**src/rtl/cache_mem_if.sv**
```systemverilog
// cache_mem_if
//   Memory-side interface of the cache controller. Turns one line request
//   from the cache FSM into a single RAM bus transaction. A fill collects
//   the BEATS-byte read burst into one line; a writeback waits for the
//   single write acknowledge. A missing first acknowledge aborts the
//   transaction after TIMEOUT cycles.
//
// Ports
//   i_clk       system clock, rising edge
//   i_rst_n     asynchronous active-low reset
//   i_req       transaction request, sampled only while o_busy = 0
//   i_req_rnw   1 = line fill (read), 0 = writeback (write)
//   o_busy      high from the cycle after acceptance through the done cycle
//   o_done      one-cycle completion / abort pulse
//   o_err       one-cycle pulse with o_done on a timeout abort
//   o_line      assembled fill line, byte 0 in [7:0]
//   o_avalid    RAM command strobe, one cycle per transaction
//   o_rnw       RAM direction, stable from o_avalid until o_done
//   i_ack       RAM per-beat valid (read) or write acknowledge
//   i_rdata     RAM read byte, valid with i_ack
//
// State table
//   state   | meaning
//   IDLE    | waiting for a request; i_ack ignored
//   ISSUE   | o_avalid strobe, timeout counter cleared
//   WAIT_RD | collecting read beats, counting beats not cycles
//   WAIT_WR | waiting for the write acknowledge
//   DONE    | o_done (and o_err on abort), counters cleared

module cache_mem_if #(
  parameter int BEATS   = 8,
  parameter int TIMEOUT = 32
) (
  input  logic                 i_clk,
  input  logic                 i_rst_n,
  input  logic                 i_req,
  input  logic                 i_req_rnw,
  output logic                 o_busy,
  output logic                 o_done,
  output logic                 o_err,
  output logic [8*BEATS-1:0]   o_line,
  output logic                 o_avalid,
  output logic                 o_rnw,
  input  logic                 i_ack,
  input  logic [7:0]           i_rdata
);

  localparam int BW = (BEATS > 1) ? $clog2(BEATS) : 1;
  localparam int TW = $clog2(TIMEOUT + 1);

  localparam logic [2:0] S_IDLE    = 3'd0;
  localparam logic [2:0] S_ISSUE   = 3'd1;
  localparam logic [2:0] S_WAIT_RD = 3'd2;
  localparam logic [2:0] S_WAIT_WR = 3'd3;
  localparam logic [2:0] S_DONE    = 3'd4;

  localparam logic [BW-1:0] LAST_BEAT = BW'(BEATS - 1);
  localparam logic [TW-1:0] TMO_LAST  = TW'(TIMEOUT - 1);

  logic [2:0]         r_state;
  logic [2:0]         w_state_nxt;
  logic               r_rnw;
  logic [BW-1:0]      r_beat;
  logic [TW-1:0]      r_tmo;
  logic               r_err;
  logic [8*BEATS-1:0] r_line;

  logic w_cap;       // capture a read beat this cycle
  logic w_tmo_run;   // timeout counter is active this cycle
  logic w_tmo_hit;   // this cycle is the last one allowed before abort

  // The timeout only guards the wait for the first acknowledge: once a read
  // beat has landed (r_beat != 0) the burst is allowed to run with gaps.
  always_comb begin
    w_cap     = (r_state == S_WAIT_RD) && i_ack;
    w_tmo_run = ((r_state == S_WAIT_RD) && (r_beat == '0) && !i_ack) ||
                ((r_state == S_WAIT_WR) && !i_ack);
    w_tmo_hit = w_tmo_run && (r_tmo == TMO_LAST);
  end

  always_comb begin
    w_state_nxt = r_state;
    case (r_state)
      S_IDLE: begin
        if (i_req) w_state_nxt = S_ISSUE;
      end
      S_ISSUE: begin
        w_state_nxt = r_rnw ? S_WAIT_RD : S_WAIT_WR;
      end
      S_WAIT_RD: begin
        if (w_cap && (r_beat == LAST_BEAT)) w_state_nxt = S_DONE;
        else if (w_tmo_hit)                 w_state_nxt = S_DONE;
      end
      S_WAIT_WR: begin
        if (i_ack || w_tmo_hit) w_state_nxt = S_DONE;
      end
      S_DONE: begin
        w_state_nxt = S_IDLE;
      end
      default: begin
        w_state_nxt = S_IDLE;
      end
    endcase
  end

  always_ff @(posedge i_clk or negedge i_rst_n) begin
    if (!i_rst_n) begin
      r_state <= S_IDLE;
    end else begin
      r_state <= w_state_nxt;
    end
  end

  // Direction is only latched in IDLE, so it stays put for the whole
  // transaction even if the cache FSM changes i_req_rnw meanwhile.
  always_ff @(posedge i_clk or negedge i_rst_n) begin
    if (!i_rst_n) begin
      r_rnw <= 1'b0;
    end else if ((r_state == S_IDLE) && i_req) begin
      r_rnw <= i_req_rnw;
    end
  end

  always_ff @(posedge i_clk or negedge i_rst_n) begin
    if (!i_rst_n) begin
      r_tmo <= '0;
    end else if (r_state == S_ISSUE) begin
      r_tmo <= '0;
    end else if (w_tmo_run && !w_tmo_hit) begin
      r_tmo <= r_tmo + TW'(1);
    end
  end

  always_ff @(posedge i_clk or negedge i_rst_n) begin
    if (!i_rst_n) begin
      r_err <= 1'b0;
    end else if (r_state == S_DONE) begin
      r_err <= 1'b0;
    end else if (w_tmo_hit) begin
      r_err <= 1'b1;
    end
  end

  always_ff @(posedge i_clk or negedge i_rst_n) begin
    if (!i_rst_n) begin
      r_beat <= '0;
    end else if (r_state == S_DONE) begin
      r_beat <= '0;
    end else if (w_cap) begin
      r_beat <= r_beat + BW'(1);
    end
  end

  // Bytes land only while in WAIT_RD; stray acks elsewhere never touch the line.
  always_ff @(posedge i_clk or negedge i_rst_n) begin
    if (!i_rst_n) begin
      r_line <= '0;
    end else if (w_cap) begin
      for (int k = 0; k < BEATS; k++) begin
        if (r_beat == BW'(k)) r_line[8*k +: 8] <= i_rdata;
      end
    end
  end

  // All outputs decode registered state only, so they are glitch-free with
  // respect to the RAM-side inputs and drop to zero the moment reset asserts.
  always_comb begin
    o_avalid = (r_state == S_ISSUE);
    o_busy   = (r_state != S_IDLE);
    o_done   = (r_state == S_DONE);
    o_err    = (r_state == S_DONE) && r_err;
    o_rnw    = r_rnw;
    o_line   = r_line;
  end

endmodule
```
**config.mk**
```make
export PLATFORM = ihp-sg13g2
export DESIGN_NAME = cache_mem_if
export DESIGN_NICKNAME = d
export VERILOG_FILES = /design/src/rtl/cache_mem_if.sv
export SDC_FILE = /design/constraint.sdc
export NUM_CORES = 1
export LEC_CHECK = 0
export ABC_CLOCK_PERIOD_IN_PS = 1200
export BUFFER_PORTS_ARGS = -buffer_cell sg13g2_buf_2
export CORE_MARGIN = 20
export CORE_UTILIZATION = 30
export DETAILED_ROUTE_END_ITERATION = 10
export GPL_ROUTABILITY_DRIVEN = 0
export SYNTH_ARGS = -nofsm -noshare
export SYNTH_HDL_FRONTEND = slang
export SYNTH_SLANG_ARGS = --single-unit
```
**constraint.sdc**
```tcl
create_clock -name i_clk -period 1.2 [get_ports i_clk]
set_input_delay 0.18 -clock i_clk [delete_from_list [all_inputs] [get_ports i_clk]]
set_output_delay 0.18 -clock i_clk [all_outputs]
set_load 0.01 [all_outputs]
```
==> impl_metrics.tcl, run 1 <==
set metrics [dict create \
    min_to "o_rnw" \
    grt_max_degree 17 \
    worst_slew_pin_slew_ps 234 \
    final_common_cell "buf_2" \
    cts_buffers 17 \
    vias_per_cell 6.08 \
    ir_drop_uv 13900 \
    cp_num_buf_inv 1 \
    yosys.cell_types.count 25 \
    critPathTopFamily "simple AND/OR/NAND/NOR gates" \
    r2r_slack_ps 60 \
    drc 0 \
    grt_pass1_vias 2515 \
    wl_per_cell_um 33.0 \
    crit_slowest_cell "dfrbpq_1" \
    drtIter0Drc 77 \
    crit_required_ps 1370 \
    placed_area_mm2 0.00691 \
    hold_path_depth 2 \
    syn_area_mm2 0.00598 \
    final_cell_mix "88 x buf_2, 78 x dfrbpq_1, 69 x mux2_1" \
    fp.coreArea_mm2 0.0191 \
    intPower_mw 7.95 \
    period_share 0.947 \
    arrival_ps 1310 \
    power.clock.fraction 0.279 \
    max_clock_freq_ghz 0.880 \
    wl_metal3_um 5960 \
    setup_viol 0 \
    postRouteAntennaNets 0 \
    avgSynthCellArea_um2 24.9 \
    end_kind "register" \
    slowest_delay_ps 200 \
    netlist_instances 240 \
    setup_tns_ps 0 \
    reg2regPathDepth 5 \
    synth_fp_nets 253 \
    hpwl_um 9560 \
    max_cap_violations 0 \
    syn2layout_area_growth_pct 29.5 \
    ys_warn_count 1 \
    slew_headroom 0.907 \
    diodes 0 \
    grt_usage 0.0525 \
    grt-ovfl-total 0 \
    seqPwrFrac 0.513 \
    hold_viol_final 0 \
    postLayoutCellArea_mm2 0.00774 \
    crit_type "reg2reg" \
    wl_metal2_um 6270 \
    dr.max_layer_used "Metal4" \
    clock_latency_ps 300 \
    cp_max_fo 6 \
    yosysSeqAreaShare 0.639 \
    holdCritPathClass "in2reg" \
    whs_ps 96.2 \
    start_kind "register" \
    dieArea_mm2 0.0328 \
    switching_share 0.217 \
    netSwitchingPower_mw 2.20 \
    cts_tree "built" \
    start_util 0.312 \
    synth-seq-cells 78 \
    comb_power_share 0.208 \
    place_ws_ps 19.0 \
    first_pass_iters 4 \
    vias 2286 \
    fin_skew_ps 23.3 \
    period_needed_ps 1140 \
    r2r-end "o_line[5]" \
    grt_pass1_wl_um 18700 \
    r2r_start "r_state[2]" \
    drv_fanout 1 \
    cts.sinks 78 \
    p_leak_nw 768 \
    layout-drive-gt1-share 0.322 \
    fp.dieW_um 181 \
    htreeDepth 4 \
    dieHeight_um 181 \
    place.port_buffers 81 \
    drt_wl_total_um 12400 \
    violations "fanout limit" \
    p_per_area_mw_per_mm2 1310 \
    rsz0062_at_grt "true" \
    maxSlewViolCount 0 \
    root_buffer "buf_8" \
    clk_path_buf_depth 2 \
    p_total_mw 10.2 \
    antenna_found_initial 0 \
    taps 0 \
    ios 82 \
    row_count 36 \
    status "finished with violations" \
    cts.clk_slew.worst_paths_ps 30 \
    hp-start "i_req_rnw" \
    fin_ws_ps 64.0 \
    wl_metal4_um 168 \
    cp_cell_sequence "nand2b_2 > or2_2 > nor4_2 > buf_8 > mux2_1" \
    fin_nets 389 \
]
timing repair:
action,CTS,global route
pin swaps,0,4
resized for setup,6,5
hold buffers,0,0
setup buffers,0,4
endpoints found under the setup margin,5,20
power groups by stage:
| stage | combinational [mW] | clock (mW) | sequential (mW) |
|---|---|---|---|
| CTS | 2.12 | 2.88 | 5.23 |
| detailed placement | 2.09 | 0 | 5.25 |
| floorplan | 1.00 | 0 | 5.30 |
| global placement | 2.06 | 0 | 5.24 |
| global route | 2.31 | 2.98 | 5.30 |
| finish | 2.11 | 2.83 | 5.21 |
cells by family after synthesis:
kind of cell           share of synthesized area
muxes                                      0.209
buffers and inverters                     0.0319
DFF                                        0.639
AOI/OAI and AO/OA                         0.0264
and+or+nand+nor                           0.0932
cell usage after synthesis:
master / count / share of area
a21oi_1: 7 / 0.011
a22oi_1: 2 / 0.0036
and2_1: 5 / 0.0076
and4_1: 1 / 0.0024
buf_2: 5 / 0.0076
buf_4: 1 / 0.0024
buf_8: 3 / 0.012
dfrbpq_1: 78 / 0.64
inv_1: 11 / 0.010
mux2_1: 69 / 0.21
nand2_1: 4 / 0.0049
nand2_2: 1 / 0.0018
nand2b_1: 1 / 0.0015
nand2b_2: 2 / 0.0049
nand3_1: 10 / 0.015
nand3b_1: 1 / 0.0021
nand4_1: 2 / 0.0036
nor2_1: 13 / 0.016
nor3_1: 4 / 0.0061
nor3_2: 1 / 0.0027
nor4_1: 4 / 0.0073
nor4_2: 3 / 0.011
o21ai_1: 8 / 0.012
or2_1: 3 / 0.0046
or2_2: 1 / 0.0018
through the flow:
stage          cells   util
6_report         376  0.405
5_1_grt          376  0.405
4_1_cts          372  0.402
3_5_place_dp     353  0.361
3_3_place_gp     353  0.361
2_1_floorplan    240      -
layer usage:
metal	vias up	global-route usage
Metal1	1188	-
Metal2	1066	0.124
Metal3	32	0.0898
Metal4	0	0
Metal5	-	0
sequential cells by signal, summed over array words and instances, names as in the netlist:
signal / cells
o_line: 64
o_rnw: 1
r_beat: 3
r_err: 1
r_state: 3
r_tmo: 6
how the worst max path moves through the flow:
stage / start / end / slack [ps] / cells after the start
floorplan: r_state[2] / o_line[0] / -30 / 6
global placement: i_ack / o_line[20] / 30 / 6
detailed placement: r_state[2] / o_line[53] / 20 / 5
CTS: r_state[1] / o_avalid / 8 / 5
global route: r_state[2] / o_err / -2 / 4
finish: r_state[2] / o_line[5] / 60 / 5
final cells by class:
class                           instances  area, µm²
Clock buffer                           17        749
Clock inverter                          2       10.9
Fill cell                            1156      11400
Inverter                               11       61.7
Multi-Input combinational cell        142       1990
Sequential cell                        78       3820
Timing Repair Buffer                  126       1110
worst register-to-register path: stages (launching register included):
cell,delay (ps)
dfrbpq_1,200
nand2b_2,140
or2_2,180
nor4_2,200
buf_8,140
mux2_1,160
(Power assumes the default switching activity.)
==> run 2: changes to the inputs <==
==> constraint.sdc (replaced) <==
create_clock -name i_clk -period 1.2 [get_ports i_clk]
set_input_delay 0.18 -clock i_clk [delete_from_list [all_inputs] [get_ports i_clk]]
set_output_delay 0.18 -clock i_clk [all_outputs]
set_load 0.05 [all_outputs]
==> run 2 against run 1 <==
Compared with the run above: critical endpoint is now o_err; clock-buffer cell count is the same; non-clock buffer count shrank 2; sequential cell count is the same; first-iteration DRC count grew 1.3%; setup slack lost 48 ps; the run still ends with fanout limit unresolved; power grew 14%; highest routed layer unchanged; clock power is essentially flat; cell count shrank 0.53%; register-to-register slack is essentially flat; largest cell class unchanged; global-route usage is essentially flat; die area is the same; routed wire length grew 2.0%.
==> impl_metrics.tcl, run 2 (same netlist as run 1, synthesis figures left out) <==
set metrics [dict create \
    p_total_mw 11.6 \
    dieHeight_um 181 \
    cp_cell_sequence "buf_8 > buf_16 > nor3_2 > and2_1 > buf_8" \
    netSwitchingPower_mw 3.46 \
    grt_busiest_layer "Metal2" \
    metal4_usage 0 \
    ir_drop_uv 8940 \
    grt_pass1_wl_um 18800 \
    period_share 0.987 \
    period_needed_ps 1180 \
    fin_nets 387 \
    grt_pass1_vias 2490 \
    holdCritPathClass "in2reg" \
    hp-start "i_req" \
    reg2regPathDepth 5 \
    antenna_found_initial 0 \
    violations "fanout limit" \
    p_per_area_mw_per_mm2 1470 \
    grt_usage 0.0522 \
    status "finished with violations" \
    grt-ovfl-total 0 \
    drv_fanout 1 \
    layout.area.seq_mm2 0.00382 \
    fin_cells 374 \
    max_clock_freq_ghz 0.845 \
    crit_required_ps 1020 \
    crit_slowest_cell "dfrbpq_2" \
    final_common_cell "buf_2" \
    cp_num_buf_inv 3 \
    min_to "r_state[0]" \
    hold_path_depth 3 \
    dieArea_mm2 0.0328 \
    fin_skew_ps 21.5 \
    maxSlewViolCount 0 \
    taps 0 \
    hpwl_um 9620 \
    power.clock.fraction 0.244 \
    vias 2253 \
    diodes 0 \
    slowest_delay_ps 190 \
    multi_input_area_mm2 0.00199 \
    intPower_mw 8.09 \
    drtIter0Drc 78 \
    vias_per_cell 6.02 \
    grt_max_degree 17 \
    drc 0 \
    syn2layout_area_growth_pct 31.6 \
    r2r_start "r_state[2]" \
    rsz0062_at_grt "true" \
    setup_viol 0 \
    end_kind "output port" \
    p_leak_nw 769 \
    wl_per_cell_um 33.8 \
    ios 82 \
    clock_latency_ps 300 \
    fp.dieW_um 181 \
    cts_tree "built" \
    cts.sinks 78 \
    grt.metal3_usage 0.0910 \
    clk_path_buf_depth 2 \
    row_count 36 \
    cts.clk_slew.worst_paths_ps 30 \
    worst_slew_pin_slew_ps 240 \
    seqPwrFrac 0.451 \
    hold_viol_final 0 \
    place.port_buffers 81 \
    grt_use_metal2 0.120 \
    postRouteAntennaNets 0 \
    r2r_slack_ps 50 \
    fill_cells 1122 \
    largest_reg_flops 64 \
    placedCellCount 348 \
    cp_common_cell "buf_8" \
    cts_buffers 17 \
    critPathTopFamily "simple AND/OR/NAND/NOR gates" \
    arrival_ps 1000 \
    start_util 0.312 \
    cp_max_fo 3 \
    max_cap_violations 0 \
    comb_power_share 0.305 \
    drt_wl_total_um 12600 \
    start_kind "register" \
    final_cell_mix "89 x buf_2, 76 x dfrbpq_1, 69 x mux2_1" \
    layout-drive-gt1-share 0.358 \
    root_buffer "buf_8" \
    crit_type "reg2out" \
    fp.coreArea_mm2 0.0191 \
    slew_headroom 0.904 \
    r2r-end "o_line[19]" \
    switching_share 0.300 \
    first_pass_iters 4 \
    htreeDepth 4 \
]
-- run 2: changes by cell type in the layout (fill, tap and decap cells not counted) --
cell	before	now
buf_1	35	23
buf_4	1	6
buf_8	3	6
dfrbpq_1	78	76
dfrbpq_2	0	2
buf_16	16	17
buf_2	88	89
inv_2	1	0
inv_4	0	1
nand2_1	4	3
nand2_2	1	2
-- run 2: worst reg2reg max path, stage delays in order, from the launching register on --
cell and delay, ps:
dfrbpq_2 190, nand2b_2 140, or2_2 190, nor4_2 190, buf_8 140, mux2_1 160
-- run 2: layer usage --
metal | wire [µm] | up-vias
Metal5 | 0 | -
Metal4 | 101 | 0
Metal3 | 6030 | 24
Metal2 | 6520 | 1043
Metal1 | - | 1186
-- run 2: what timing repair did --
action                     CTS  global route
gates resized for setup     12            19
setup buffers                1             6
hold buffers                 0             0
pin swaps                    2             5
setup endpoints to repair    5            38
-- run 2: layout make-up --
class | instances | area share
Sequential cell | 78 | 0.486
Multi-Input combinational cell | 142 | 0.253
Timing Repair Buffer | 124 | 0.156
Clock buffer | 17 | 0.0953
Inverter | 11 | 0.00830
Clock inverter | 2 | 0.00138
-- run 2: stage by stage --
stage          setup WS, ps  instance area [µm²]  setup TNS [ps]  hold WS [ps]  utilization
6_report               16.1                 7870               0          76.2        0.411
5_1_grt               -81.5                 7870            -366          39.4        0.411
4_1_cts                5.53                 7720               0          76.0        0.403
3_5_place_dp           9.80                 6890               0           264        0.360
3_3_place_gp           25.6                 6890               0           259        0.360
2_1_floorplan         -27.6                 5990            -662           246            -
-- run 2: worst max path at each step --
stage,cells past startpoint,end,start,slack (ps)
6_report,5,o_err,r_state[0],20
5_1_grt,5,o_err,r_state[0],-80
4_1_cts,5,o_err,r_state[0],6
3_5_place_dp,6,o_line[52],i_ack,10
3_3_place_gp,6,o_line[52],i_ack,30
2_1_floorplan,6,o_line[0],r_state[2],-30
-- run 2: power by group through the flow --
stage	combinational [mW]	sequential (mW)	clock, mW
2_1_floorplan	1.06	6.48	0
3_3_place_gp	3.31	5.22	0
3_5_place_dp	3.36	5.24	0
4_1_cts	3.44	5.22	2.86
5_1_grt	3.72	5.29	2.98
6_report	3.52	5.21	2.82
==> run 3: changes to the inputs <==
- ABC_AREA: unset -> 1
- GPL_TIMING_DRIVEN: unset -> 0
==> run 3 against run 2 <==
Compared with the run above: the flow still finishes with violations (fanout limit); critical endpoint is now o_line[29]; non-clock buffer count is 18 higher; utilization is 1.1 points higher; sequential cell count stayed put; global-route usage is 0.63 points higher; maximum frequency is 1.4% higher; largest cell class unchanged; largest power group unchanged.
==> impl_metrics.tcl, run 3 <==
set metrics [dict create \
    clk_path_buf_depth 2 \
    start_util 0.310 \
    fp.dieW_um 180 \
    cp_max_fo 8 \
    postRouteAntennaNets 0 \
    final_common_cell "buf_2" \
    row_count 36 \
    layout-drive-gt1-share 0.308 \
    yosysTopAreaCell "dfrbpq_1" \
    synth_area_leaders "dfrbpq_1 65%, o21ai_1 11%, nand2_1 9.7%" \
    final_util 0.422 \
    ios 82 \
    worst_slew_pin_slew_ps 331 \
    dieArea_mm2 0.0324 \
    synth_top_flop_cell "dfrbpq_1" \
    holdCritPathClass "in2reg" \
    fin_cells 464 \
    cp_common_cell "buf_16" \
    ctsHoldBuffers 0 \
    place.port_buffers 81 \
    yosys.cell_types.count 23 \
    root_buffer "buf_8" \
    startpoint "r_state[0]" \
    drv_fanout 1 \
    rsz0062_at_grt "true" \
    syn_area_mm2 0.00588 \
    antenna_found_initial 0 \
    ys_warn_count 1 \
    p_per_area_mw_per_mm2 1500 \
    netlist_instances 317 \
    arrival_ps 1320 \
    synth-seq-cells 78 \
    critPathTopFamily "buffers and inverters" \
    dieHeight_um 180 \
    cp_cell_sequence "inv_8 > nand3_1 > nor2_2 > buf_8 > nand4_1 > buf_4 > buf_16 > buf_16 > o21ai_1" \
    hold_viol_final 0 \
    slowest_delay_ps 210 \
    synth_top_area_frac 0.649 \
    first_pass_iters 4 \
    setup_viol 0 \
    cts.clk_slew.worst_paths_ps 30 \
    synth_fp_nets 330 \
    start_kind "register" \
    hp-start "i_req_rnw" \
    crit_type "reg2reg" \
    clock_latency_ps 300 \
    crit_required_ps 1360 \
    final_cell_mix "86 x buf_2, 77 x nand2_1, 75 x dfrbpq_1" \
    setup_tns_ps 0 \
    vias 2704 \
    hpwl_um 10100 \
    fp.coreArea_mm2 0.0190 \
    ys_top_cells_by_count "79 x nand2_1, 78 x dfrbpq_1, 72 x o21ai_1, 22 x inv_1, 14 x nor2_1" \
    diodes 0 \
    taps 0 \
    maxSlewViolCount 0 \
    period_share 0.973 \
    grt_usage 0.0584 \
    fin_skew_ps 6.64 \
    grt_pass1_vias 2871 \
    max_cap_violations 0 \
    drc 0 \
    r2r_start "r_state[0]" \
    period_needed_ps 1170 \
    htreeDepth 4 \
    avgSynthCellArea_um2 18.6 \
    wl_per_cell_um 29.8 \
    fill_cells 1143 \
    placedCellCount 420 \
    grt_pass1_wl_um 20600 \
    ir_drop_uv 11800 \
    cp_num_buf_inv 5 \
    vias_per_cell 5.83 \
    fin_nets 477 \
    end_kind "register" \
    yosysMostFrequentCell "nand2_1" \
    largest_reg_flops 64 \
    syn2layout_area_growth_pct 36.4 \
    grt-ovfl-total 0 \
    max_clock_freq_ghz 0.856 \
    slew_headroom 0.868 \
    cts_buffers 17 \
    cts.sinks 78 \
    yosysSeqAreaShare 0.649 \
    violations "fanout limit" \
    grt_max_degree 17 \
    drt_wl_total_um 13800 \
    status "finished with violations" \
    p_leak_nw 748 \
    cts_tree "built" \
    drtIter0Drc 107 \
    crit_slowest_cell "dfrbpq_2" \
]
run 3: where the power goes:
group | internal, mW | total [mW] | switching, mW
registers | 5.06 | 5.49 | 0.429
clock network | 2.00 | 2.84 | 0.842
logic | 1.15 | 3.76 | 2.61
run 3: worst paths after layout:
path,end,slack [ps],depth (start not counted)
setup / recovery,o_line[29],30,9
hold / removal,o_rnw,80,2
setup reg to reg,o_line[29],30,9
hold reg to reg,r_tmo[5],280,2
max in group asynchronous,o_line[7],310,4
min in group asynchronous,o_line[22],220,2
run 3: worst reg2reg max path, stage delays in order (launching register included):
cell      delay [ps]
dfrbpq_2         210
inv_8             30
nand3_1          130
nor2_2           110
buf_8            100
nand4_1          110
buf_4            120
buf_16            80
buf_16            70
o21ai_1           80
run 3: routing by layer:
layer | GRT usage | routed length (µm) | vias up
Metal5 | 0 | 0 | -
Metal4 | 0 | 129 | 0
Metal3 | 0.0970 | 6400 | 38
Metal2 | 0.142 | 7300 | 1258
Metal1 | - | - | 1408
run 3: through the flow:
stage	hold WS (ps)	instance area [µm²]	total power, mW	setup slack (ps)
finish	82.9	8030	12.1	32.4
global route	67.4	8030	12.6	-56.1
CTS	89.0	7760	12.1	0.641
detailed placement	270	6790	9.09	-253
global placement	269	6630	8.98	-189
floorplan	253	5890	7.88	82.5
run 3: cell families (layout without fill, tap and decap cells):
group	count (synthesis)	count (layout)	share of synthesized area
AO/OA/AOI/OAI	79	79	0.124
buffers and inverters	38	185	0.0632
flip-flops	78	78	0.649
multiplexers	1	1	0.00308
AND/OR/NAND/NOR	121	121	0.161
run 3: cell type report:
type	instances	area (µm²)	area share
Buffer	12	221	0.0276
Clock buffer	17	749	0.0934
Clock inverter	2	10.9	0.00136
Inverter	24	151	0.0188
Multi-Input combinational cell	201	1710	0.214
Sequential cell	78	3830	0.477
Timing Repair Buffer	130	1350	0.169
run 3: what timing repair did:
action | CTS | global route
setup endpoints to repair | 57 | 61
setup buffers | 10 | 18
pin swaps | 4 | 4
resized for setup | 27 | 27
